File: config.mk
export PLATFORM = asap7
export DESIGN_NAME = cam_access_arbiter
export DESIGN_NICKNAME = d
export VERILOG_FILES = /design/src/rtl/cam_access_arbiter.sv
export SDC_FILE = /design/constraint.sdc
export NUM_CORES = 1
export LEC_CHECK = 0
export CORE_MARGIN = 3
export CORE_UTILIZATION = 35
export CORNER = TC
export DETAILED_ROUTE_END_ITERATION = 8
export DONT_BUFFER_PORTS = 1
export GPL_ROUTABILITY_DRIVEN = 0
export HOLD_SLACK_MARGIN = 3.0
export PLACE_DENSITY = 0.57
export SLEW_MARGIN = 5
export SYNTH_ARGS = -nofsm -noshare
export SYNTH_HDL_FRONTEND = slang
export SYNTH_SLANG_ARGS = --single-unit
File: constraint.sdc
# times in ps, capacitances in fF
create_clock -name clk -period 254 [get_ports clk]
set_input_delay 38.1 -clock clk [delete_from_list [all_inputs] [get_ports clk]]
set_output_delay 38.1 -clock clk [all_outputs]
set_load 2 [all_outputs]
File: src/rtl/cam_access_arbiter.sv
// Two-requester round-robin front end for the 4-entry CAM's single command port.
// Optional read hit/miss counters are enabled by defining CAM_ACCESS_STATS_EN.
module cam_access_arbiter #(
  parameter int ADDR_W = 4,
  parameter int DATA_W = 4,
  parameter int MEM_LAT = 1,
  parameter logic [ADDR_W-1:0] IDLE_ADDR = 4'hF
) (
  input  logic              clk,
  input  logic              rst,
  input  logic              r0_req,
  input  logic              r0_wr,
  input  logic [ADDR_W-1:0] r0_addr,
  input  logic [DATA_W-1:0] r0_wdata,
  output logic              r0_ack,
  output logic [DATA_W-1:0] r0_rdata,
  output logic              r0_hit,
  input  logic              r1_req,
  input  logic              r1_wr,
  input  logic [ADDR_W-1:0] r1_addr,
  input  logic [DATA_W-1:0] r1_wdata,
  output logic              r1_ack,
  output logic [DATA_W-1:0] r1_rdata,
  output logic              r1_hit,
  output logic              mem_wr,
  output logic [ADDR_W-1:0] mem_addr,
  output logic [DATA_W-1:0] mem_wdata,
  input  logic [DATA_W-1:0] mem_rdata,
  input  logic              mem_hit,
  output logic              busy
`ifdef CAM_ACCESS_STATS_EN
  ,
  output logic [7:0]        hit_cnt,
  output logic [7:0]        miss_cnt
`endif
);

  typedef enum logic [2:0] {IDLE, ISSUE, WAIT, CAPTURE, RESP} state_t;

  localparam logic [1:0] CNT_INIT = (MEM_LAT > 1) ? 2'(MEM_LAT - 2) : 2'd0;

  state_t            state, next_state;
  logic [1:0]        cnt;
  logic              cmd_wr, cmd_id, last_grant;
  logic              any_req, grant_id;
  logic              sel_wr;
  logic [ADDR_W-1:0] sel_addr;
  logic [DATA_W-1:0] sel_wdata;
  logic              mem_wr_d, ack0_d, ack1_d, busy_d;
  logic [ADDR_W-1:0] mem_addr_d;
  logic [DATA_W-1:0] mem_wdata_d;

  // Under contention the requester not served last wins; a lone request wins outright.
  assign any_req   = r0_req | r1_req;
  assign grant_id  = (r0_req & r1_req) ? ~last_grant : r1_req;
  assign sel_wr    = grant_id ? r1_wr    : r0_wr;
  assign sel_addr  = grant_id ? r1_addr  : r0_addr;
  assign sel_wdata = grant_id ? r1_wdata : r0_wdata;

  always_ff @(posedge clk) begin
    if (rst) state <= IDLE;
    else     state <= next_state;
  end

  always_comb begin
    next_state = state;
    case (state)
      IDLE:    if (any_req) next_state = ISSUE;
      ISSUE:   next_state = (MEM_LAT > 1) ? WAIT : CAPTURE;
      WAIT:    if (cnt == 2'd0) next_state = CAPTURE;
      CAPTURE: next_state = RESP;
      RESP:    next_state = IDLE;
      default: next_state = IDLE;
    endcase
  end

  // Next values for the registered outputs; the memory port only leaves the
  // parking address for the single ISSUE cycle.
  always_comb begin
    mem_wr_d    = 1'b0;
    mem_addr_d  = IDLE_ADDR;
    mem_wdata_d = '0;
    if (state == IDLE && any_req) begin
      mem_wr_d    = sel_wr;
      mem_addr_d  = sel_addr;
      mem_wdata_d = sel_wdata;
    end
    ack0_d = (state == CAPTURE) && !cmd_id;
    ack1_d = (state == CAPTURE) && cmd_id;
    busy_d = (next_state != IDLE);
  end

  always_ff @(posedge clk) begin
    if (rst) begin
      mem_wr     <= 1'b0;
      mem_addr   <= IDLE_ADDR;
      mem_wdata  <= '0;
      r0_ack     <= 1'b0;
      r1_ack     <= 1'b0;
      r0_rdata   <= '0;
      r1_rdata   <= '0;
      r0_hit     <= 1'b0;
      r1_hit     <= 1'b0;
      busy       <= 1'b0;
      cmd_wr     <= 1'b0;
      cmd_id     <= 1'b0;
      last_grant <= 1'b1;
      cnt        <= 2'd0;
    end else begin
      mem_wr    <= mem_wr_d;
      mem_addr  <= mem_addr_d;
      mem_wdata <= mem_wdata_d;
      r0_ack    <= ack0_d;
      r1_ack    <= ack1_d;
      busy      <= busy_d;
      if (state == IDLE && any_req) begin
        cmd_wr     <= sel_wr;
        cmd_id     <= grant_id;
        last_grant <= grant_id;
      end
      if (state == ISSUE)     cnt <= CNT_INIT;
      else if (state == WAIT) cnt <= cnt - 2'd1;
      // Writes return zeroed data/hit so a stale read result is never re-acked.
      if (state == CAPTURE) begin
        if (!cmd_id) begin
          r0_rdata <= cmd_wr ? '0 : mem_rdata;
          r0_hit   <= !cmd_wr && mem_hit;
        end else begin
          r1_rdata <= cmd_wr ? '0 : mem_rdata;
          r1_hit   <= !cmd_wr && mem_hit;
        end
      end
    end
  end

`ifdef CAM_ACCESS_STATS_EN
  always_ff @(posedge clk) begin
    if (rst) begin
      hit_cnt  <= 8'd0;
      miss_cnt <= 8'd0;
    end else if (state == CAPTURE && !cmd_wr) begin
      if (mem_hit && hit_cnt != 8'hFF)   hit_cnt  <= hit_cnt + 8'd1;
      if (!mem_hit && miss_cnt != 8'hFF) miss_cnt <= miss_cnt + 8'd1;
    end
  end
`endif

endmodule

==> results of run 1 <==
cells by family after synthesis:
| logic type | after synthesis |
|---|---|
| DFF | 30 |
| and+or+nand+nor | 52 |
| buffers and inverters | 38 |
| xor gates and xnor gates | 1 |
| AOI/OAI and AO/OA | 37 |
synth_stat cells:
library cell	instances	share of area (%)
DFFHQNx1	30	45
INVx1	30	6.8
AND2x2	22	9.9
AO21x1	15	6.8
AND3x1	11	5.0
NAND2x1	10	4.5
OA21x2	10	5.3
OA211x2	9	5.4
OR3x1	5	2.3
BUFx2	4	1.5
BUFx6f	3	2.3
NOR2x1	2	0.90
OR4x2	2	1.2
AO22x1	1	0.68
AOI21x1	1	0.60
BUFx3	1	0.45
OAI21x1	1	0.60
XOR2x2	1	0.83
layout make-up:
cell class | count | area share, %
clock buffer | 7 | 2.389
inverter | 30 | 6.143
multi-input combinational | 90 | 39.86
sequential | 30 | 40.96
tap | 52 | 7.099
timing repair buffer | 10 | 3.549
power by group:
group	switching [uW]	leakage, uW	total, uW	internal [uW]
Clock	43.6	0.000477	71.4	27.7
Sequential	24.5	0.00664	212	188
Combinational	66.0	0.0108	135	69.3
worst paths after layout:
check	startpoint	slack [ps]	endpoint
max reg2reg	state[1]$_SDFF_PP0_	36	cmd_wr$_SDFFE_PP0P_
min reg2reg	r1_rdata[0]$_SDFFE_PP0P_	66	r1_rdata[0]$_SDFFE_PP0P_
max	state[1]$_SDFF_PP0_	36	cmd_wr$_SDFFE_PP0P_
min	r0_wdata[3]	10	mem_wdata[3]$_SDFF_PP0_
layer usage:
| metal | wire, um | part of all wire [%] | global-route usage, % |
|---|---|---|---|
| M2 | 159 | 35 | 5.609 |
| M3 | 139 | 31 | 3.959 |
| M4 | 86 | 19 | 3.359 |
| M5 | 62 | 14 | 2.586 |
| M6 | 0 | 0 | 0 |
| M7 | 0 | 0 | 0 |
registers in the layout, indices dropped and copies added (netlist names), 2 cells and up:
signal and cells:
mem_addr 4, r0_rdata 4, mem_wdata 4, r1_rdata 4, cnt 2, state 3
worst max-delay path, delay by kind of cell (launching register included):
family / cells / cell delay [ps]
AND/OR/NAND/NOR: 2 / 37
AO/OA/AOI/OAI: 2 / 100
flip-flops: 1 / 77
per-stage QoR:
| stage | setup slack, ps | utilization (%) | total power (uW) | hold slack, ps |
|---|---|---|---|---|
| 3_3_place_gp | 45.11 | 39.02 | 351.0 | 33.51 |
| 6_report | 36.12 | 41.13 | 419.0 | 10.10 |
| 4_1_cts | 36.89 | 40.99 | 422.5 | 3.034 |
| 5_1_grt | 29.12 | 41.13 | 436.7 | 4.973 |
| 2_1_floorplan | 52.21 | - | 355.9 | 32.81 |
| 3_5_place_dp | 41.21 | 39.02 | 352.1 | 34.17 |
==> flow_metrics.env, run 1 <==
export IMPL_setup_viol=0
export IMPL_cp_end_kind="flop"
export IMPL_cts_resized=0
export IMPL_yosys_register_bits=30
export IMPL_startpoint_type="flop"
export IMPL_final_cell_mix="30 x INVx1, 30 x DFFHQNx1, 22 x AND2x2"
export IMPL_cp_max_fo=8
export IMPL_rows=26
export IMPL_status="completed"
export IMPL_peakVddDrop_v=0.003808
export IMPL_synth_warnings=1
export IMPL_r2r_cells=4
export IMPL_min_path_cells=2
export IMPL_hpwl_um=372.9
export IMPL_synth_fa_ha_area_share_pct=0
export IMPL_antenna_diode_count=0
export IMPL_grt_usage_pct=3.041
export IMPL_seq_area_um2=8.748
export IMPL_dieArea_um2=180.7
export IMPL_worst_slew_pin_slew_ps=81.80
export IMPL_synth_fp_nets=185
export IMPL_io_buffers=0
export IMPL_fmax_mhz=4590
export IMPL_clock_sinks=30
export IMPL_rsz0062_at_grt="no"
export IMPL_wl_per_cell_um=2.046
export IMPL_core_area_um2=51.93
export IMPL_drt_iter0_markers=43
export IMPL_root_buffer="BUFx2"
export IMPL_slew_violations=0
export IMPL_drive_gt1_share_pct=36.53
export IMPL_max_clock_path_buffers=2
export IMPL_tns_ps=0
export IMPL_cts_buffers=5
export IMPL_stdcell_count=219
export IMPL_hold_viol=0
export IMPL_synth_xor_area_share_pct=0.8271
export IMPL_p_per_area_mw_per_mm2=19620
export IMPL_cts_tree="done"
export IMPL_grt_pass1_vias=1287
export IMPL_antenna_left=0
export IMPL_place_inst=204
export IMPL_synth_comb_area_leader="simple AND/OR/NAND/NOR gates"
export IMPL_design_area_um2=21.36
export IMPL_start_util_pct=37.34
export IMPL_grt_pass1_wl_um=663
export IMPL_synthCells=158
export IMPL_cts_max_level=2
export IMPL_grt_overflow=0
export IMPL_multi_input_area_um2=8.515
export IMPL_dr_pass1_iters=3
export IMPL_area_growth_pct=10.15
export IMPL_cts_hold_buf=7
export IMPL_critPathRequiredTime_ps=300
export IMPL_ios=49
export IMPL_synth_cell_types=18
export IMPL_clkSlewWorstSetupHoldPaths_ps=27
export IMPL_crit_slowest_cell="DFFHQNx1"
export IMPL_crit_chain="OA211x2 > NAND2x1 > NAND2x1 > OA211x2"
export IMPL_mappedNetlistArea_um2=19.39
export IMPL_clock_latency_ps=49
export IMPL_skew_ps=3.735
export IMPL_drv_cap=0
export IMPL_arrival_ps=264
export IMPL_drt_wl_total_um=448
export IMPL_crit_type="flop to flop"
export IMPL_slew_headroom_pct=74.44
export IMPL_syn_area_per_cell_um2=0.1227
export IMPL_die_x_um=13.44
export IMPL_p_leak_uw=0.01794
export IMPL_fp_dieH_um=13.44
export IMPL_yosysSeqAreaShare_pct=45.11
export IMPL_drc=0
export IMPL_min_path_type="input pin to flop"
export IMPL_cts_setup_buffers=0
export IMPL_synth_compound_area_share_pct=19.32
export IMPL_slowest_delay_ps=77
export IMPL_layout_nets=194
export IMPL_dpl_cell_area_um2=20.27
export IMPL_period_share_pct=85.78
export IMPL_vias_per_cell=5.854
export IMPL_fill_cells=269
export IMPL_fin_crit_ps=217.9
export IMPL_via_count=1282
export IMPL_grt_max_degree=12
export IMPL_synth_simple_area_share_pct=23.76
Power figures use the tool's default switching activity.
==> run 2, diff against run 1 <==
--- a/config.mk
+++ b/config.mk
@@ -5,6 +5,8 @@
 export SDC_FILE = /design/constraint.sdc
 export NUM_CORES = 1
 export LEC_CHECK = 0
+export CELL_PAD_IN_SITES_DETAIL_PLACEMENT = 1
+export CELL_PAD_IN_SITES_GLOBAL_PLACEMENT = 1
 export CORE_MARGIN = 3
 export CORE_UTILIZATION = 35
 export CORNER = TC
@@ -12,7 +14,7 @@
 export DONT_BUFFER_PORTS = 1
 export GPL_ROUTABILITY_DRIVEN = 0
 export HOLD_SLACK_MARGIN = 3.0
-export PLACE_DENSITY = 0.57
+export PLACE_DENSITY = 0.69
 export SLEW_MARGIN = 5
 export SYNTH_ARGS = -nofsm -noshare
 export SYNTH_HDL_FRONTEND = slang
==> run 2 against run 1 <==
Against the previous run: utilization increased by 0.39 points; clock skew grew 0.071 ps; setup slack lost 1.6 ps; global-route usage grew 0.069 points; worst hold slack improved by 0.12 ps; critical endpoint unchanged; largest power group unchanged.
==> flow_metrics.env, run 2 (synthesized netlist as in run 1, its figures left out) <==
export IMPL_drt_iter0_markers=44
export IMPL_start_util_pct=37.34
export IMPL_clock_sinks=30
export IMPL_critPathRequiredTime_ps=299
export IMPL_grt_usage_pct=3.110
export IMPL_cp_max_fo=8
export IMPL_drv_cap=0
export IMPL_hpwl_um=384.1
export IMPL_slew_violations=0
export IMPL_min_path_type="input pin to flop"
export IMPL_core_area_um2=51.93
export IMPL_r2r_start="state[0]$_SDFF_PP0_"
export IMPL_die_x_um=13.44
export IMPL_root_buffer="BUFx2"
export IMPL_worst_slew_pin_slew_ps=80.08
export IMPL_fmax_mhz=4557
export IMPL_p_per_area_mw_per_mm2=20190
export IMPL_dpl_cell_area_um2=20.27
export IMPL_clock_latency_ps=49
export IMPL_clkSlewWorstSetupHoldPaths_ps=28
export IMPL_rsz0062_at_grt="no"
export IMPL_period_share_pct=86.40
export IMPL_cp_end_kind="flop"
export IMPL_antenna_left=0
export IMPL_grt_pass1_vias=1307
export IMPL_cts_hold_buf=8
export IMPL_startpoint_type="flop"
export IMPL_rows=26
export IMPL_fin_crit_ps=219.5
export IMPL_drt_wl_total_um=458
export IMPL_status="completed"
export IMPL_dieArea_um2=180.7
export IMPL_drive_gt1_share_pct=36.90
export IMPL_slew_headroom_pct=74.97
export IMPL_vias_per_cell=5.759
export IMPL_final_cell_mix="30 x INVx1, 30 x DFFHQNx1, 22 x AND2x2"
export IMPL_cts_max_level=2
export IMPL_wl_m3_um=173
export IMPL_skew_ps=3.806
export IMPL_via_count=1267
export IMPL_fp_dieH_um=13.44
export IMPL_cts_tree="done"
export IMPL_max_clock_path_buffers=2
export IMPL_crit_type="flop to flop"
export IMPL_dr_pass1_iters=2
export IMPL_place_inst=204
export IMPL_design_area_um2=21.56
export IMPL_tns_ps=0
export IMPL_startpoint="state[0]$_SDFF_PP0_"
export IMPL_fill_cells=350
export IMPL_p_leak_uw=0.01822
export IMPL_wl_per_cell_um=2.082
export IMPL_grt_overflow=0
export IMPL_arrival_ps=265
export IMPL_worstHoldStart="r0_wr"
export IMPL_stdcell_count=220
export IMPL_layout_nets=194
export IMPL_wl_m2_um=140
export IMPL_cts_resized=0
export IMPL_grt_pass1_wl_um=682
export IMPL_antenna_diode_count=0
export IMPL_cts_setup_buffers=0
export IMPL_cts_buffers=5
export IMPL_hold_viol=0
export IMPL_setup_viol=0
export IMPL_routed_wl_m4_um=47
export IMPL_drc=0
export IMPL_postLayoutCoreUtil_pct=41.52
export IMPL_ios=49
export IMPL_grt_max_degree=14
export IMPL_area_growth_pct=11.21
export IMPL_peakVddDrop_v=0.003082
export IMPL_io_buffers=0
[run 2: cell count changes in the layout (fill, tap and decap cells not counted), sizes merged]
| cell | previous run | this run |
|---|---|---|
| BUF | 17 | 18 |
[run 2: power by group]
group	switching, uW	leakage [uW]	total (uW)	internal (uW)
clock network	46.2	0.000750	87.6	41.4
registers	25.1	0.00664	213	188
logic	65.7	0.0108	135	69.3
total	137	0.0182	435	298
[run 2: path summary, 6_finish.rpt]
check | slack [ps] | end | cells past startpoint
worst max-delay path | 35 | cmd_wr$_SDFFE_PP0P_ | 4
worst max register to register | 35 | cmd_wr$_SDFFE_PP0P_ | 4
worst min-delay path | 10 | mem_wr$_SDFF_PP0_ | 2
worst min register to register | 65 | r1_rdata[1]$_SDFFE_PP0P_ | 2
[run 2: metrics by stage]
step           setup WS, ps  total power [uW]  hold WS (ps)
2_1_floorplan         52.21             355.9         32.81
3_3_place_gp          45.47             350.8         33.63
3_5_place_dp          41.06             352.7         33.75
4_1_cts               34.80             440.4         8.309
5_1_grt               28.31             452.1         6.862
6_report              34.55             435.4         10.22
[run 2: area by class of cell]
type	instances	area, um^2	share of cell area, %
inverter	30	1.312	6.085
timing repair buffer	10	0.7582	3.516
clock buffer	8	0.7144	3.313
multi-input combinational	90	8.515	39.49
sequential	30	8.748	40.57
tap	52	1.516	7.032
[run 2: per-layer routing]
layer	up-vias	global-route usage (%)	share of wire [%]
M3	73	5.106	38
M6	0	0	0
M1	520	-	-
M2	617	4.687	31
M7	-	0	0
M5	0	3.657	21
M4	57	2.261	10
[run 2: worst max-delay path: stages (launching register included)]
cell and delay [ps]:
DFFHQNx1 80, OA211x2 62, NAND2x1 26, NAND2x1 11, OA211x2 36
==> run 3, diff against run 2 <==
--- a/config.mk
+++ b/config.mk
@@ -7,7 +7,6 @@
 export LEC_CHECK = 0
 export CELL_PAD_IN_SITES_DETAIL_PLACEMENT = 1
 export CELL_PAD_IN_SITES_GLOBAL_PLACEMENT = 1
-export CORE_MARGIN = 3
 export CORE_UTILIZATION = 35
 export CORNER = TC
 export DETAILED_ROUTE_END_ITERATION = 8
==> run 3 against run 2 <==
Against the previous run: cell count is 0.45% higher; sequential power hardly changed; utilization is 1.5 points lower; clock power is 6.7% higher; critical path depth stayed put; sequential share of layout area hardly changed; die area is 51% lower; register-to-register slack worse by 2 ps; total power is 1.5% higher; wire length is 15% lower; flip-flop and latch count stayed put; critical endpoint unchanged.
==> flow_metrics.env, run 3 (synthesized netlist as in run 1, its figures left out) <==
export IMPL_wl_per_cell_um=1.769
export IMPL_hold_viol=0
export IMPL_finalPower_uw=441.9
export IMPL_switching_power_uw=137.8
export IMPL_drt_wl_total_um=391
export IMPL_grt_busiest_layer="M2"
export IMPL_core_area_um2=53.93
export IMPL_grt_overflow=0
export IMPL_dr_pass1_iters=4
export IMPL_vias_per_cell=5.733
export IMPL_period_share_pct=87.31
export IMPL_drt_iter0_markers=37
export IMPL_fmax_mhz=4509
export IMPL_crit_type="flop to flop"
export IMPL_startpoint="state[0]$_SDFF_PP0_"
export IMPL_startpoint_type="flop"
export IMPL_critPathRequiredTime_ps=300
export IMPL_slowest_delay_ps=80
export IMPL_clock_latency_ps=50
export IMPL_p_seq_share_pct=48.1
export IMPL_design_area_um2=21.58
export IMPL_cts_tree="done"
export IMPL_grt_max_degree=18
export IMPL_p_int_uw=304.0
export IMPL_area_growth_pct=11.28
export IMPL_rsz0062_at_grt="no"
export IMPL_final_cell_mix="30 x INVx1, 30 x DFFHQNx1, 22 x AND2x2"
export IMPL_antenna_left=0
export IMPL_via_count=1267
export IMPL_place_inst=205
export IMPL_hpwl_um=307.2
export IMPL_rows=27
export IMPL_combinationalPowerShare_pct=30.7
export IMPL_r2r_cells=4
export IMPL_cts_max_level=2
export IMPL_max_clock_path_buffers=2
export IMPL_fin_crit_ps=221.8
export IMPL_slew_violations=0
export IMPL_ios=49
export IMPL_cp_max_fo=8
export IMPL_die_x_um=9.443
export IMPL_stdcell_count=221
export IMPL_grt_usage_pct=5.770
export IMPL_peakVddDrop_v=0.004178
export IMPL_min_path_type="input pin to flop"
export IMPL_layout_nets=193
export IMPL_dieArea_um2=89.17
export IMPL_swShare_pct=31.19
export IMPL_worst_slew_pin_slew_ps=109.9
export IMPL_dp_slack_ps=39.84
export IMPL_fp_dieH_um=9.443
export IMPL_dpl_cell_area_um2=20.24
export IMPL_io_buffers=0
export IMPL_worstHoldStart="r0_wdata[2]"
export IMPL_p_leak_uw=0.01822
export IMPL_grt_pass1_vias=1320
export IMPL_setup_viol=0
export IMPL_skew_ps=4.633
export IMPL_cts_buffers=5
export IMPL_cp_end_kind="flop"
export IMPL_clkSlewWorstSetupHoldPaths_ps=29
export IMPL_drive_gt1_share_pct=36.53
export IMPL_slew_headroom_pct=65.65
export IMPL_p_per_area_mw_per_mm2=20480
export IMPL_clock_sinks=30
export IMPL_clockPowerShare_pct=21.2
export IMPL_status="completed"
export IMPL_r2r_start="state[0]$_SDFF_PP0_"
export IMPL_drc=0
export IMPL_crit_chain="OA211x2 > NAND2x1 > NAND2x1 > OA211x2"
export IMPL_global_route_usage_m2_pct=11.46
export IMPL_min_path_cells=2
export IMPL_cts_resized=0
export IMPL_grt_pass1_wl_um=627
export IMPL_grt_m3_usage_pct=10.52
export IMPL_antenna_diode_count=0
export IMPL_start_util_pct=35.96
export IMPL_crit_slowest_cell="DFFHQNx1"
export IMPL_use_m4_pct=3.145
export IMPL_root_buffer="BUFx2"
export IMPL_arrival_ps=268
export IMPL_tns_ps=0
export IMPL_setup_ws_ps=32.23
export IMPL_drv_cap=0
[run 3: cell count changes in the layout (fill, tap and decap cells not counted), sizes merged]
cell  delta
BUF      -1
[run 3: worst max-delay path: cells and delay by family (launching register included)]
kind             cells  cell delay (ps)
AO/OA/AOI/OAI        2               99
flip-flops           1               80
AND/OR/NAND/NOR      2               38
[run 3: metal layers]
metal	up-vias	wire, um
M1	518	-
M2	656	150
M3	70	170
M4	23	42
M5	0	29
M6	0	0
M7	-	0
[run 3: path summary, 6_finish.rpt]
| path | slack, ps | endpoint |
|---|---|---|
| worst max register to register | 32 | cmd_wr$_SDFFE_PP0P_ |
| worst max-delay path | 32 | cmd_wr$_SDFFE_PP0P_ |
| worst min register to register | 65 | r1_rdata[1]$_SDFFE_PP0P_ |
| worst min-delay path | 9 | mem_wdata[2]$_SDFF_PP0_ |
[run 3: metrics by stage]
| stage | utilization (%) | hold slack, ps |
|---|---|---|
| 3_5_place_dp | 37.52 | 33.73 |
| 3_3_place_gp | 37.52 | 33.56 |
| 6_report | 40.01 | 9.430 |
| 5_1_grt | 40.01 | 4.383 |
| 2_1_floorplan | - | 32.81 |
| 4_1_cts | 40.01 | 7.323 |
[run 3: area by class of cell]
class	instances	area, um^2
fill	345	32.35
sequential	30	8.748
multi-input combinational	90	8.515
tap	54	1.575
inverter	30	1.312
clock buffer	8	0.7582
timing repair buffer	9	0.6707
[run 3: power by group through the flow]
| stage | sequential, uW | clock, uW | combinational (uW) |
|---|---|---|---|
| after global placement | 219 | 0 | 131 |
| after detailed placement | 219 | 0 | 133 |
| after floorplan | 206 | 0 | 150 |
| after global routing | 215 | 99.8 | 144 |
| after CTS | 213 | 95.5 | 137 |
| final | 213 | 93.5 | 136 |
[run 3: repair_timing]
action	in CTS	in global routing
setup endpoints to repair	0	0
hold buffers	8	0
hold endpoints to repair	7	0
setup buffers	0	0
